`config.mk`:
```
export PLATFORM = ihp-sg13g2
export DESIGN_NAME = data_mem_arbiter_flat
export DESIGN_NICKNAME = d
export VERILOG_FILES = /design/src/rtl/data_mem_arbiter_if.sv /design/src/rtl/data_mem_arbiter.sv /design/src/flat_wrapper.sv
export SDC_FILE = /design/constraint.sdc
export NUM_CORES = 1
export LEC_CHECK = 0
export BUFFER_PORTS_ARGS = -buffer_cell sg13g2_buf_2
export CAP_MARGIN = 25
export CORE_MARGIN = 22
export CORE_UTILIZATION = 40
export CTS_CLUSTER_SIZE = 6
export DETAILED_ROUTE_END_ITERATION = 8
export HOLD_SLACK_MARGIN = 0.05
export PLACE_DENSITY_LB_ADDON = 0.1
export SLEW_MARGIN = 0
export SYNTH_ARGS = -nofsm -noshare
export SYNTH_HDL_FRONTEND = slang
export SYNTH_SLANG_ARGS = --single-unit
```
`constraint.sdc`:
```
create_clock -name clk -period 1 [get_ports clk]
set_clock_uncertainty 0.05 [all_clocks]
set_input_delay 0.2 -clock clk [delete_from_list [all_inputs] [get_ports clk]]
set_output_delay 0.2 -clock clk [all_outputs]
set_load 0.01 [all_outputs]
```
`src/rtl/data_mem_arbiter_if.sv`:
```
// Purpose: the two requester ports, the memory-side bus and the arbiter status outputs, bundled.
// Latency: none; this is wiring only.
// Backpressure: a requester holds req until its one-cycle ack, and port 0 also sees stall0.
interface data_mem_arbiter_if #(
  parameter int AW = 32,
  parameter int DW = 32
);
  // Port 0: CPU MEM stage
  logic          req0;
  logic          we0;
  logic [AW-1:0] addr0;
  logic [DW-1:0] wdata0;
  logic          ack0;
  logic [DW-1:0] rdata0;
  logic          stall0;

  // Port 1: loader / debug
  logic          req1;
  logic          we1;
  logic [AW-1:0] addr1;
  logic [DW-1:0] wdata1;
  logic          ack1;
  logic [DW-1:0] rdata1;

  // Single-port data memory
  logic          mem_en;
  logic          mem_we;
  logic [AW-1:0] mem_addr;
  logic [DW-1:0] mem_wdata;
  logic [DW-1:0] mem_rdata;

  // Status
  logic          busy;
  logic          grant_id;

  // Arbiter side
  modport slave (
    input  req0, we0, addr0, wdata0,
    output ack0, rdata0, stall0,
    input  req1, we1, addr1, wdata1,
    output ack1, rdata1,
    output mem_en, mem_we, mem_addr, mem_wdata,
    input  mem_rdata,
    output busy, grant_id
  );

  // Requester and memory side
  modport master (
    output req0, we0, addr0, wdata0,
    input  ack0, rdata0, stall0,
    output req1, we1, addr1, wdata1,
    input  ack1, rdata1,
    input  mem_en, mem_we, mem_addr, mem_wdata,
    output mem_rdata,
    input  busy, grant_id
  );
endinterface

```
`src/rtl/data_mem_arbiter.sv`:
```
// Purpose: shares one single-port data memory between the CPU (port 0) and a loader/debug port (port 1).
// Latency: ack comes LATENCY+1 cycles after the IDLE sampling cycle, and the next grant can follow one IDLE cycle later.
// Backpressure: a port waits, holding req, until its ack; port 0 is fixed priority, but port 1 wins after STARVE_LIMIT losses.
module data_mem_arbiter #(
  parameter int AW           = 32,
  parameter int DW           = 32,
  parameter int LATENCY      = 1,
  parameter int STARVE_LIMIT = 4
) (
  input logic               clk,
  input logic               rst,
  data_mem_arbiter_if.slave bus
);

  localparam int SW = $clog2(STARVE_LIMIT + 1);
  localparam int CW = $clog2(LATENCY + 1);

  localparam logic [SW-1:0] LIMIT    = SW'(STARVE_LIMIT);
  localparam logic [CW-1:0] CNT_LOAD = CW'(LATENCY - 1);
  localparam logic [CW-1:0] CNT_ONE  = CW'(1);

  localparam logic [1:0] S_IDLE   = 2'd0;
  localparam logic [1:0] S_ACCESS = 2'd1;
  localparam logic [1:0] S_WAIT   = 2'd2;
  localparam logic [1:0] S_RESP   = 2'd3;

  logic [1:0]    r_state;
  logic [SW-1:0] r_streak;
  logic [CW-1:0] r_cnt;
  logic          r_gid;
  logic          r_we;
  logic [AW-1:0] r_addr;
  logic [DW-1:0] r_wdata;

  logic w_idle;
  logic w_req_any;
  logic w_pick1;
  logic w_grant;
  logic w_resp;
  logic w_ack0;
  logic w_ack1;

  assign w_idle    = (r_state == S_IDLE);
  assign w_req_any = bus.req0 | bus.req1;
  // Port 1 wins if it is alone, or if port 0 has used up its streak allowance.
  assign w_pick1   = bus.req1 & (~bus.req0 | (r_streak == LIMIT));
  assign w_grant   = w_idle & w_req_any;
  assign w_resp    = (r_state == S_RESP);
  assign w_ack0    = w_resp & ~r_gid;
  assign w_ack1    = w_resp & r_gid;

  // Access sequencer: IDLE -> ACCESS -> (WAIT while read data is in flight) -> RESP -> IDLE
  always_ff @(posedge clk or negedge rst) begin
    if (!rst) begin
      r_state <= S_IDLE;
      r_cnt   <= '0;
    end else begin
      case (r_state)
        S_IDLE: begin
          if (w_req_any) begin
            r_state <= S_ACCESS;
          end
        end
        S_ACCESS: begin
          r_cnt <= CNT_LOAD;
          if (LATENCY == 1) begin
            r_state <= S_RESP;
          end else begin
            r_state <= S_WAIT;
          end
        end
        S_WAIT: begin
          r_cnt <= r_cnt - CNT_ONE;
          if (r_cnt == CNT_ONE) begin
            r_state <= S_RESP;
          end
        end
        S_RESP: begin
          r_state <= S_IDLE;
        end
        default: begin
          r_state <= S_IDLE;
        end
      endcase
    end
  end

  // Starvation counter: counts port-0 wins over a waiting port 1 and is cleared once port 1 is served or stops asking
  always_ff @(posedge clk or negedge rst) begin
    if (!rst) begin
      r_streak <= '0;
    end else if (w_idle) begin
      if (!bus.req1 || (w_grant && w_pick1)) begin
        r_streak <= '0;
      end else if (w_grant && (r_streak != LIMIT)) begin
        r_streak <= r_streak + SW'(1);
      end
    end
  end

  // Latch the granted request so the requester's bus is free to change after ack
  always_ff @(posedge clk or negedge rst) begin
    if (!rst) begin
      r_gid   <= 1'b0;
      r_we    <= 1'b0;
      r_addr  <= '0;
      r_wdata <= '0;
    end else if (w_grant) begin
      r_gid   <= w_pick1;
      r_we    <= w_pick1 ? bus.we1    : bus.we0;
      r_addr  <= w_pick1 ? bus.addr1  : bus.addr0;
      r_wdata <= w_pick1 ? bus.wdata1 : bus.wdata0;
    end
  end

  // Memory strobe lasts exactly the ACCESS cycle; the write enable is qualified by it.
  assign bus.mem_en    = (r_state == S_ACCESS);
  assign bus.mem_we    = (r_state == S_ACCESS) & r_we;
  assign bus.mem_addr  = r_addr;
  assign bus.mem_wdata = r_wdata;

  // Read data is forwarded only during the owner's ack cycle, and is zero otherwise.
  assign bus.ack0   = w_ack0;
  assign bus.ack1   = w_ack1;
  assign bus.rdata0 = w_ack0 ? bus.mem_rdata : '0;
  assign bus.rdata1 = w_ack1 ? bus.mem_rdata : '0;

  // The CPU freezes from the cycle it raises req up to, but not including, its ack cycle.
  assign bus.stall0   = bus.req0 & ~w_ack0;
  assign bus.busy     = ~w_idle;
  assign bus.grant_id = r_gid;

  // Structural invariants of the sequencer
  a_we_needs_en: assert property (@(posedge clk) disable iff (!rst)
    bus.mem_we |-> bus.mem_en);
  a_single_ack: assert property (@(posedge clk) disable iff (!rst)
    !(w_ack0 && w_ack1));
  a_streak_range: assert property (@(posedge clk) disable iff (!rst)
    r_streak <= LIMIT);

endmodule
```
`src/flat_wrapper.sv`:
```
// flat-port wrapper written by rule: the top's interface ports become plain ports
module data_mem_arbiter_flat 
#(
  parameter int AW           = 32,
  parameter int DW           = 32,
  parameter int LATENCY      = 1,
  parameter int STARVE_LIMIT = 4
)
  (clk, rst, bus_req0, bus_we0, bus_addr0, bus_wdata0, bus_ack0, bus_rdata0, bus_stall0, bus_req1, bus_we1, bus_addr1, bus_wdata1, bus_ack1, bus_rdata1, bus_mem_en, bus_mem_we, bus_mem_addr, bus_mem_wdata, bus_mem_rdata, bus_busy, bus_grant_id);
  data_mem_arbiter_if #(.AW(AW), .DW(DW)) bus_i ();
  input logic clk;
  input logic rst;
  input wire logic [$bits(bus_i.req0)-1:0] bus_req0;
  input wire logic [$bits(bus_i.we0)-1:0] bus_we0;
  input wire logic [$bits(bus_i.addr0)-1:0] bus_addr0;
  input wire logic [$bits(bus_i.wdata0)-1:0] bus_wdata0;
  output wire logic [$bits(bus_i.ack0)-1:0] bus_ack0;
  output wire logic [$bits(bus_i.rdata0)-1:0] bus_rdata0;
  output wire logic [$bits(bus_i.stall0)-1:0] bus_stall0;
  input wire logic [$bits(bus_i.req1)-1:0] bus_req1;
  input wire logic [$bits(bus_i.we1)-1:0] bus_we1;
  input wire logic [$bits(bus_i.addr1)-1:0] bus_addr1;
  input wire logic [$bits(bus_i.wdata1)-1:0] bus_wdata1;
  output wire logic [$bits(bus_i.ack1)-1:0] bus_ack1;
  output wire logic [$bits(bus_i.rdata1)-1:0] bus_rdata1;
  output wire logic [$bits(bus_i.mem_en)-1:0] bus_mem_en;
  output wire logic [$bits(bus_i.mem_we)-1:0] bus_mem_we;
  output wire logic [$bits(bus_i.mem_addr)-1:0] bus_mem_addr;
  output wire logic [$bits(bus_i.mem_wdata)-1:0] bus_mem_wdata;
  input wire logic [$bits(bus_i.mem_rdata)-1:0] bus_mem_rdata;
  output wire logic [$bits(bus_i.busy)-1:0] bus_busy;
  output wire logic [$bits(bus_i.grant_id)-1:0] bus_grant_id;
  assign bus_i.req0 = bus_req0;
  assign bus_i.we0 = bus_we0;
  assign bus_i.addr0 = bus_addr0;
  assign bus_i.wdata0 = bus_wdata0;
  assign bus_ack0 = bus_i.ack0;
  assign bus_rdata0 = bus_i.rdata0;
  assign bus_stall0 = bus_i.stall0;
  assign bus_i.req1 = bus_req1;
  assign bus_i.we1 = bus_we1;
  assign bus_i.addr1 = bus_addr1;
  assign bus_i.wdata1 = bus_wdata1;
  assign bus_ack1 = bus_i.ack1;
  assign bus_rdata1 = bus_i.rdata1;
  assign bus_mem_en = bus_i.mem_en;
  assign bus_mem_we = bus_i.mem_we;
  assign bus_mem_addr = bus_i.mem_addr;
  assign bus_mem_wdata = bus_i.mem_wdata;
  assign bus_i.mem_rdata = bus_mem_rdata;
  assign bus_busy = bus_i.busy;
  assign bus_grant_id = bus_i.grant_id;
  data_mem_arbiter #(.AW(AW), .DW(DW), .LATENCY(LATENCY), .STARVE_LIMIT(STARVE_LIMIT)) u_core (.clk(clk), .rst(rst), .bus(bus_i));
endmodule
```
# ---- Word level (Yosys, flattened, before mapping)
# Index checks and enable logic that the tools add are counted.
dict set report word_totals {
  ff_bits 72
  latchBits 0
  ram_bits 0
  mem_bits_ro 0
  inputBits 166
  out_inout_bits 135
  elab_cells 48
  memories 0
}
dict set report classes {
  add_sub_neg 2
  mul 0
  div 0
  order_cmp 0
  eq_ne 7
  shifts 0
  muxes 11
  bitwise 12
  n_reduce_logical 9
}
# op count
set op_table {}
lappend op_table {{$mux 32} 4}
lappend op_table {{$pmux 2 s4} 1}
lappend op_table {{$and 1x1->1} 6}
lappend op_table {{$mux 3} 2}
lappend op_table {{$eq 2x2->1 const B} 2}
lappend op_table {{$mux 2} 2}
lappend op_table {{$not 1->1} 4}
lappend op_table {{$reduce_and 2->1} 2}
lappend op_table {{$reduce_bool 2->1} 2}
lappend op_table {{$add 3x1->3 const B} 1}
lappend op_table {{$eq 3x3->1 const B} 1}
lappend op_table {{$ne 3x3->1 const B} 1}
lappend op_table {{$eq 2x1->1 const B} 1}
lappend op_table {{$logic_and 1x1->1} 2}
lappend op_table {{$logic_not 2->1} 1}
lappend op_table {{$ne 2x1->1 const B} 1}
lappend op_table {{$ne 2x2->1 const B} 1}
lappend op_table {{$or 1x1->1} 2}
lappend op_table {{$pmux 1 s2} 1}
lappend op_table {{$logic_not 1->1} 1}
lappend op_table {{$logic_or 1x1->1} 1}
lappend op_table {{$mux 1} 1}
lappend op_table {{$sub 1x1->1 const B} 1}

# ---- Longest topological paths before layout
# Gate-level depths: netlist of the first run.
dict set report depth {
  ltp_word 7
  ltp_mapped 8
  ltp_nobuf 4
}

# ---- Worst setup path before layout of the first run
# OpenSTA, ideal clock, no wires.
dict set report synth_path {
  path_type {register to output}
  start {reg u_core.r_state[0]}
  end {out bus_rdata0[23]}
  t_arrival_ns 0.788
  t_required_ns 0.750
  slack_ns -0.038
  path_stages_with_launch 5
  n_path_buf 1
  path_cell_list {dfrbpq_1 -> inv_1 -> nor3_2 -> buf_8 -> and2_1}
}
dict set report synth_between {
  elab_chain_cells 3
}
# element line_no
set synth_lines {}
lappend synth_lines {{start, declared} data_mem_arbiter.sv:27} ;# logic [1:0] r_state;
lappend synth_lines {{start signal, assigned} data_mem_arbiter.sv:55} ;# r_state <= S_IDLE;
lappend synth_lines {{start signal, assigned} data_mem_arbiter.sv:61} ;# r_state <= S_ACCESS;
lappend synth_lines {{start signal, assigned} data_mem_arbiter.sv:67} ;# r_state <= S_RESP;
lappend synth_lines {{$eq 2x2->1} data_mem_arbiter.sv:48} ;# assign w_resp = (r_state == S_RESP);
lappend synth_lines {{$and 1x1->1} data_mem_arbiter.sv:49} ;# assign w_ack0 = w_resp & ~r_gid;
lappend synth_lines {{named net bus_ack0} flat_wrapper.sv:17} ;# output wire logic [$bits(bus_i.ack0)-1:0] bus_ack0;
lappend synth_lines {{$mux 32} data_mem_arbiter.sv:125} ;# assign bus.rdata0 = w_ack0 ? bus.mem_rdata : '0;
lappend synth_lines {{end, declared} flat_wrapper.sv:18} ;# output wire logic [$bits(bus_i.rdata0)-1:0] bus_rdata0;
# The timed path passes the listed nets, and every way through them passes these cells.

# ---- Worst setup path in the final report of the first run
dict set report layout_path {
  start {reg u_core.r_state[1]}
  end {out bus_rdata1[31]}
}
dict set report layout_between {
  elab_chain_cells 3
}
# element line_no
set layout_lines {}
lappend layout_lines {{$eq 2x2->1} data_mem_arbiter.sv:48}
lappend layout_lines {{$and 1x1->1} data_mem_arbiter.sv:50} ;# assign w_ack1 = w_resp & r_gid;
lappend layout_lines {{$mux 32} data_mem_arbiter.sv:126} ;# assign bus.rdata1 = w_ack1 ? bus.mem_rdata : '0;
lappend layout_lines {{end, declared} flat_wrapper.sv:25} ;# output wire logic [$bits(bus_i.rdata1)-1:0] bus_rdata1;
# No other way between the ends.

==> results of run 1 <==
registers in the layout, indices dropped and copies added, names as in the netlist:
register / count
u_core.r_cnt: 1
u_core.bus.mem_wdata: 32
u_core.r_we: 1
u_core.r_state: 2
u_core.bus.grant_id: 1
u_core.r_streak: 3
u_core.bus.mem_addr: 32
report_power, final:
| part | internal [uW] | switching (uW) |
|---|---|---|
| logic | 3990 | 3240 |
| registers | 5760 | 491 |
| clock network | 1230 | 831 |
final timing paths:
path                                                      start                                    to  cells past startpoint
setup reg to reg                  u_core.r_state[1]$_DFFE_PN0P_   u_core.bus.mem_wdata[6]$_DFFE_PN0P_                     10
max in group asynchronous                                   rst   u_core.bus.mem_wdata[4]$_DFFE_PN0P_                      3
setup / recovery                  u_core.r_state[1]$_DFFE_PN0P_                        bus_rdata1[31]                      6
hold reg to reg            u_core.bus.mem_wdata[20]$_DFFE_PN0P_  u_core.bus.mem_wdata[20]$_DFFE_PN0P_                      2
hold / removal                                              rst   u_core.bus.mem_addr[20]$_DFFE_PN0P_                      2
min in group clk                                       bus_req0         u_core.r_state[0]$_DFFE_PN0P_                      3
cell type report:
cell class | instances | area, um2
Fill cell | 640 | 3610
Sequential cell | 72 | 3530
Clock inverter | 8 | 43.5
Inverter | 69 | 388
Clock buffer | 17 | 392
Timing Repair Buffer | 541 | 6940
Multi-Input combinational cell | 292 | 3070
synth_stat cells (all sizes together):
master  count  share of area (%)
a21o        2               0.37
a21oi      69                 11
a22oi      66                9.6
and2       65                7.9
and3        1               0.17
buf        37                8.9
dfrbpq     72                 48
inv        69                5.1
mux2        1               0.24
nand2      70                6.8
nand2b      1               0.20
nor2        3               0.34
nor2b       5               0.66
nor3        1               0.22
nor4        1               0.15
o21ai       4               0.49
or4         1               0.20
xnor2       1               0.20
xor2        1               0.20
routing by layer:
metal	GRT usage (%)	vias to the layer above
Metal5	0	-
Metal4	0.342	4
Metal3	18.3	195
Metal2	31.3	2643
Metal1	-	2668
worst max-delay path: stages (launching register included):
cell,delay [ps]
dfrbpq_2,190
buf_1,80
and3_2,180
buf_2,100
buf_8,80
and2_1,90
buf_2,100
logic make-up (layout without fill, tap and decap cells):
logic type | Yosys count | in the layout | share of synthesized area (%)
and+or+nand+nor | 148 | 148 | 16.7
buffers and inverters | 106 | 635 | 13.9
muxes | 1 | 1 | 0.244
xor gates and xnor gates | 2 | 2 | 0.391
AOI/OAI and AO/OA | 141 | 141 | 21.2
DFF | 72 | 72 | 47.5
timing repair:
item                       in CTS  in global routing
gates resized for setup        35                 67
setup endpoints to repair     128                137
setup buffers                  10                  6
hold endpoints to repair       65                  0
pin swaps                      39                 30
hold buffers                  130                  0
per-stage QoR:
step                worst slack, ps  total power (uW)  area [um2]  util (%)
CTS                            -388             14600       13800      76.7
global placement               -107             11600       10800      60.1
floorplan                     -8.84              9030        7430         -
detailed placement             -141             11700       10800      60.1
global route                   -472             16300       14400      79.9
finish                         -396             15500       14400      79.9
==> qor.yml, run 1 <==
avgSynthCellArea_um2: 15.8
min_path_type: "input pin to asynchronous set/reset pin"
grt_max_degree: 17
grt_pass1_wl_um: 43400
synth-warning-count: 1
critPathRequiredTime_ps: 750
finalNonFillerCells: 999
ys_seq_elements: 72
numCtsBuffers: 17
finalWorstSetupSlack_ps: -396
cts-root-buf: "buf_4"
die-area_um2: 32500
cts_tree: "built"
rows: 35
clk_pin_slew_ps: 30
r2r_setup_slack_ps: -180
clock_sinks: 72
clk_latency_ps: 330
layout_common_cells: "buf_2, dlygate4sd3_1, inv_1"
core_area_um2: 18000
drc: 0
total_leakage_power_uw: 0.416
drtPass1Iterations: 4
setup_viol: 137
violations: "max-fanout violations, negative setup slack"
ioPinCount: 301
fmax_ghz: 0.716
finalCritPeriodShare_pct: 140
drv_fanout: 1
h-tree-depth: 4
whs_ps: 102
overflow: 0
maxCapViolations: 0
top_layer: "Metal5"
place_inst: 829
antenna_found_initial: 0
finalWirelength_um: 30800
ys_types: 27
metal4RoutedLength_um: 1300
status: "finished with violations"
fin_setup_tns_ps: -32000
relSlewSlack_pct: 91.3
critPathKind: "flop to output port"
syn_area_um2: 7430
nNetsFinal: 1159
grt_pass1_vias: 5584
ant_nets: 0
syn_inst: 470
finalHoldViolations: 0
worst_pin_slew_ps: 218
synthesis.nets: 636
yosysSeqAreaShare_pct: 47.5
cp_max_fo: 8
routed-wl-metal3_um: 13100
dieHeight_um: 180
wl_per_cell_um: 30.8
drive_gt1_share_pct: 48.0
powerDensity_nw_per_um2: 1080
fin_crit_ps: 1400
finalMaxSlewViolations: 0
grt_setup_unrepaired: "true"
hpwl_um: 20700
via_per_inst: 5.52
gp_congestion: 0.643
diodes: 0
ir_worst_vdd_v: 0.0181
cp-end-kind: "output port"
initialDrtViolationCount: 320
drt-metal2-wl_um: 16400
n_tap_cell: 0
initial_utilization_pct: 41.3
layout_commonest_cell: "buf_2"
num_vias: 5510
die_x_um: 180
area_growth_pct: 93.4
arrival_ps: 1150
grt.total_usage_pct: 12.1
port-buffer-count: 300
clock_path_buffers: 2
startpoint_type: "flop"
No activity file was read; power rests on OpenSTA's default activity.
==> inputs of run 2 (changes only) <==
--- a/constraint.sdc
+++ b/constraint.sdc
@@ -4,2 +4,2 @@
 set_output_delay 0.2 -clock clk [all_outputs]
-set_load 0.01 [all_outputs]
+set_load 0.005 [all_outputs]
==> run 2 against run 1 <==
Against the previous run: fmax up 2.3%; sequential share of layout area down 0.068 points; sequential power about the same; critical path depth unchanged; the flow still finishes with violations (max-fanout violations, negative setup slack); register-to-register slack better by 40 ps; die area unchanged; critical path type unchanged; cell count up 1.2%.
==> qor.yml, run 2 (same netlist as run 1, synthesis figures left out) <==
status: "finished with violations"
violations: "max-fanout violations, negative setup slack"
p_seq_share_pct: 41.2
maxCapViolations: 0
antenna_found_initial: 0
h-tree-depth: 4
setup_viol: 134
powerDensity_nw_per_um2: 1050
wl_per_cell_um: 31.5
r2r-end: "u_core.bus.mem_wdata[3]$_DFFE_PN0P_"
r2r_cells: 9
internal_power_uw: 10900
layout_commonest_cell: "buf_2"
whs_ps: 92.5
comb_power_share_pct: 45.2
critPathRequiredTime_ps: 750
drive_gt1_share_pct: 48.1
clk_latency_ps: 330
finalMaxSlewViolations: 0
ir_worst_vdd_v: 0.0180
worst_pin_slew_ps: 188
n_tap_cell: 0
diodes: 0
drtPass1Iterations: 4
switchingPower_uw: 4270
via_per_inst: 5.55
switching_share_pct: 28.1
relSlewSlack_pct: 92.5
core_area_um2: 18000
hpwl_um: 20800
fin_crit_ps: 1360
clock_sinks: 72
critPathKind: "flop to output port"
power_uw: 15200
finalWorstSetupSlack_ps: -365
initial_utilization_pct: 41.3
finalCritPeriodShare_pct: 136
clock_path_buffers: 2
initialDrtViolationCount: 393
nNetsFinal: 1171
startpoint_type: "flop"
drv_fanout: 1
arrival_ps: 1110
reg2reg_from: "u_core.r_state[1]$_DFFE_PN0P_"
grt_pass1_vias: 5689
fmax_ghz: 0.733
die-area_um2: 32500
cp_max_fo: 8
die_x_um: 180
gp_congestion: 0.635
area_growth_pct: 94.0
finalHoldViolations: 0
finalWirelength_um: 31800
dieHeight_um: 180
num_vias: 5615
grt_pass1_wl_um: 44400
overflow: 0
finish.utilization_pct: 80.2
port-buffer-count: 300
grt_setup_unrepaired: "true"
drc: 0
cts-root-buf: "buf_4"
min_path_type: "input pin to asynchronous set/reset pin"
ioPinCount: 301
rows: 35
r2r_setup_slack_ps: -140
cts_tree: "built"
ant_nets: 0
layout_common_cells: "buf_2, dlygate4sd3_1, inv_1"
finalNonFillerCells: 1011
p_clk_share_pct: 13.6
place_inst: 822
cp-end-kind: "output port"
clk_pin_slew_ps: 30
place_ws_ps: -149
numCtsBuffers: 17
grt.total_usage_pct: 12.4
total_leakage_power_uw: 0.419
grt_max_degree: 17
-- run 2: layout make-up --
class                   count  area [um2]
repair buffers            553        7020
fillers                   612        3560
flip-flops and latches     72        3530
multi-input cells         292        3040
clock buffers              17         392
inverters                  69         381
clock inverters             8        43.5
-- run 2: how the worst max path moves through the flow --
stage                                  start                                  end  slack, ps  cells past startpoint
6_report       u_core.r_state[1]$_DFFE_PN0P_                       bus_rdata0[10]       -360                      6
5_1_grt        u_core.r_state[0]$_DFFE_PN0P_                       bus_rdata0[10]       -440                      6
4_1_cts        u_core.r_state[0]$_DFFE_PN0P_                       bus_rdata0[25]       -340                      6
3_5_place_dp                        bus_req1  u_core.bus.mem_wdata[8]$_DFFE_PN0P_       -150                      7
3_3_place_gp                        bus_req1  u_core.bus.mem_wdata[4]$_DFFE_PN0P_       -100                      7
2_1_floorplan  u_core.r_state[1]$_DFFE_PN0P_                       bus_rdata0[23]          7                      5
-- run 2: repair_timing --
item | in CTS | in global routing
pin swaps | 41 | 25
endpoints found under the hold margin | 65 | 1
endpoints found under the setup margin | 125 | 139
gates resized for setup | 83 | 41
setup buffers | 23 | 16
gates cloned | 0 | 0
hold buffers | 130 | 1
-- run 2: per-stage QoR --
step	TNS (ps)	cell area [um2]
after global routing	-33510	14400
after detailed placement	-7980	10700
final	-25330	14400
after global placement	-5540	10700
after floorplan	0	7430
after CTS	-23430	14000
-- run 2: worst max-delay path: stages, from the launching register on --
cell and delay (ps):
dfrbpq_2 200, inv_2 30, nor3_2 130, buf_8 130
buf_8 90, and2_1 110, buf_2 100
-- run 2: power by group through the flow --
stage,clock (uW),combinational (uW),sequential (uW)
3_5_place_dp,0,5130,6240
5_1_grt,2210,7370,6360
4_1_cts,2110,6260,6230
3_3_place_gp,0,5020,6220
2_1_floorplan,0,2490,6200
6_report,2060,6870,6270
-- run 2: layer usage --
layer	wire [um]	vias to the layer above	track usage (%)	share of wire, %
Metal3	13200	246	18.3	41
Metal4	1750	4	0.698	5.5
Metal1	-	2690	-	-
Metal2	16800	2675	32.1	53
Metal5	10	-	0	0.031
==> inputs of run 3 (changes only) <==
- BUFFER_PORTS_ARGS: -buffer_cell sg13g2_buf_2 -> -buffer_cell sg13g2_buf_1
==> run 3 against run 2 <==
Against the previous run: the run still ends with max-fanout violations, negative setup slack unresolved; register-to-register slack worse by 80 ps; sequential share of layout area rose by 0.43 points; non-clock buffer count shrank 1; critical path depth down 2; sequential power is essentially flat; combinational power grew 0.7%; via count decreased by 2.4%; wire length fell by 3.1%; clock power barely moved; largest cell class unchanged; highest routed layer is now Metal4.
==> qor.yml, run 3 (same netlist as run 1, synthesis figures left out) <==
powerDensity_nw_per_um2: 1080
ioPinCount: 301
min_path_type: "input pin to asynchronous set/reset pin"
violations: "max-fanout violations, negative setup slack"
initialDrtViolationCount: 372
fmax_ghz: 0.748
dieHeight_um: 180
grt_setup_unrepaired: "true"
grt_pass1_wl_um: 43800
drc: 0
slowest_delay_ps: 230
metal4RoutedLength_um: 1390
r2r_cells: 11
drtPass1Iterations: 4
rows: 35
layout_common_cells: "buf_1, dlygate4sd3_1, buf_2"
antenna_found_initial: 0
layout_commonest_cell: "buf_1"
numCtsBuffers: 17
power_uw: 15200
placed_cell_area_um2: 10200
r2r_setup_slack_ps: -220
maxCapViolations: 0
num_vias: 5479
setup_viol: 137
relSlewSlack_pct: 89.4
cts_tree: "built"
crit_chain: "and3_2 -> buf_8 -> and2_1 -> buf_2"
path_buf_inv: 2
clk_latency_ps: 330
drive_gt1_share_pct: 25.0
r2r-end: "u_core.bus.mem_addr[31]$_DFFE_PN0P_"
n_fill_cell: 658
cp_max_fo: 8
grt.total_usage_pct: 12.1
cp-startpoint: "u_core.r_state[1]$_DFFE_PN0P_"
finalCritPeriodShare_pct: 134
total_leakage_power_uw: 0.417
cts-root-buf: "buf_4"
ir_worst_vdd_v: 0.0272
critPathRequiredTime_ps: 750
routed-wl-metal3_um: 12900
critPathKind: "flop to output port"
h-tree-depth: 4
finalHoldViolations: 0
clock_path_buffers: 2
hpwl_um: 20900
finalMaxSlewViolations: 0
initial_utilization_pct: 41.3
cpMaxStageDelayCell: "and3_2"
worst-path-stages: 4
stdcell_area_um2: 14200
arrival_ps: 1090
clock_sinks: 72
port-buffer-count: 300
wl_per_cell_um: 30.5
worst_pin_slew_ps: 266
drt-metal2-wl_um: 16500
startpoint_type: "flop"
drv_fanout: 1
fin_crit_ps: 1340
via_per_inst: 5.42
grt_max_degree: 17
cp-endpoint: "bus_rdata1[6]"
finalWirelength_um: 30800
area_growth_pct: 90.7
clk_pin_slew_ps: 30
die_x_um: 180
whs_ps: 153
overflow: 0
finalWorstSetupSlack_ps: -338
cpLargestDelayFamily: "simple AND/OR/NAND/NOR gates"
ant_nets: 0
die-area_um2: 32500
grt_pass1_vias: 5560
core_area_um2: 18000
gp_congestion: 0.635
n_tap_cell: 0
status: "finished with violations"
diodes: 0
cp-end-kind: "output port"
nNetsFinal: 1170
reg2reg_from: "u_core.r_state[1]$_DFFE_PN0P_"
==> run 3: repair_timing <==
action                     CTS  global route
hold endpoints to repair    65             0
pin swaps                   36            21
setup buffers               11            12
setup endpoints to repair  119           139
cloned                       0             0
hold buffers               130             0
resized for setup          161            43
==> run 3: worst register-to-register path, stage by stage (launching register included) <==
cell and delay, ps:
dfrbpq_2 190, buf_4 80, buf_8 70, nor2_2 70, buf_1 90, nand2b_2 80, buf_8 100, buf_16 80
buf_16 80, buf_8 80, a21oi_2 60, a22oi_1 60
==> run 3: power breakdown <==
group          switching [uW]  internal (uW)
Clock                     818           1230
Combinational            2970           3950
Sequential                495           5760
==> run 3: cell type report <==
type	instances	area [um2]	area share (%)
timing repair buffer	552	6740	47.6
sequential	72	3530	24.9
multi-input combinational	292	3060	21.6
clock buffer	17	392	2.77
inverter	69	392	2.77
clock inverter	8	43.5	0.307
==> run 3: how the worst min path moves through the flow <==
stage,startpoint,endpoint,slack (ps)
global route,rst,u_core.bus.mem_addr[25]$_DFFE_PN0P_,120
finish,rst,u_core.bus.mem_addr[25]$_DFFE_PN0P_,150
detailed placement,u_core.bus.mem_wdata[26]$_DFFE_PN0P_,u_core.bus.mem_wdata[26]$_DFFE_PN0P_,240
global placement,u_core.bus.mem_wdata[20]$_DFFE_PN0P_,u_core.bus.mem_wdata[20]$_DFFE_PN0P_,230
floorplan,u_core.r_we$_DFFE_PN0P_,u_core.r_we$_DFFE_PN0P_,220
CTS,rst,u_core.bus.mem_addr[25]$_DFFE_PN0P_,130
==> run 3: per-stage QoR <==
stage                     instances  utilization (%)  setup slack (ps)  setup TNS, ps
after floorplan                 470                -              6.92              0
after detailed placement        836             57.0              -178          -8510
final                          1010             78.8              -338         -30360
after global routing           1010             78.8              -406         -39520
after global placement          836             57.0              -132          -6840
after CTS                      1001             75.9              -343         -27940
==> run 3: routing by layer <==
metal   track usage, %  up-vias  part of all wire (%)
Metal1               -     2691                     -
Metal2            31.9     2597                    54
Metal3            17.8      191                    42
Metal4           0.329        0                   4.5
Metal5               0        -                     0
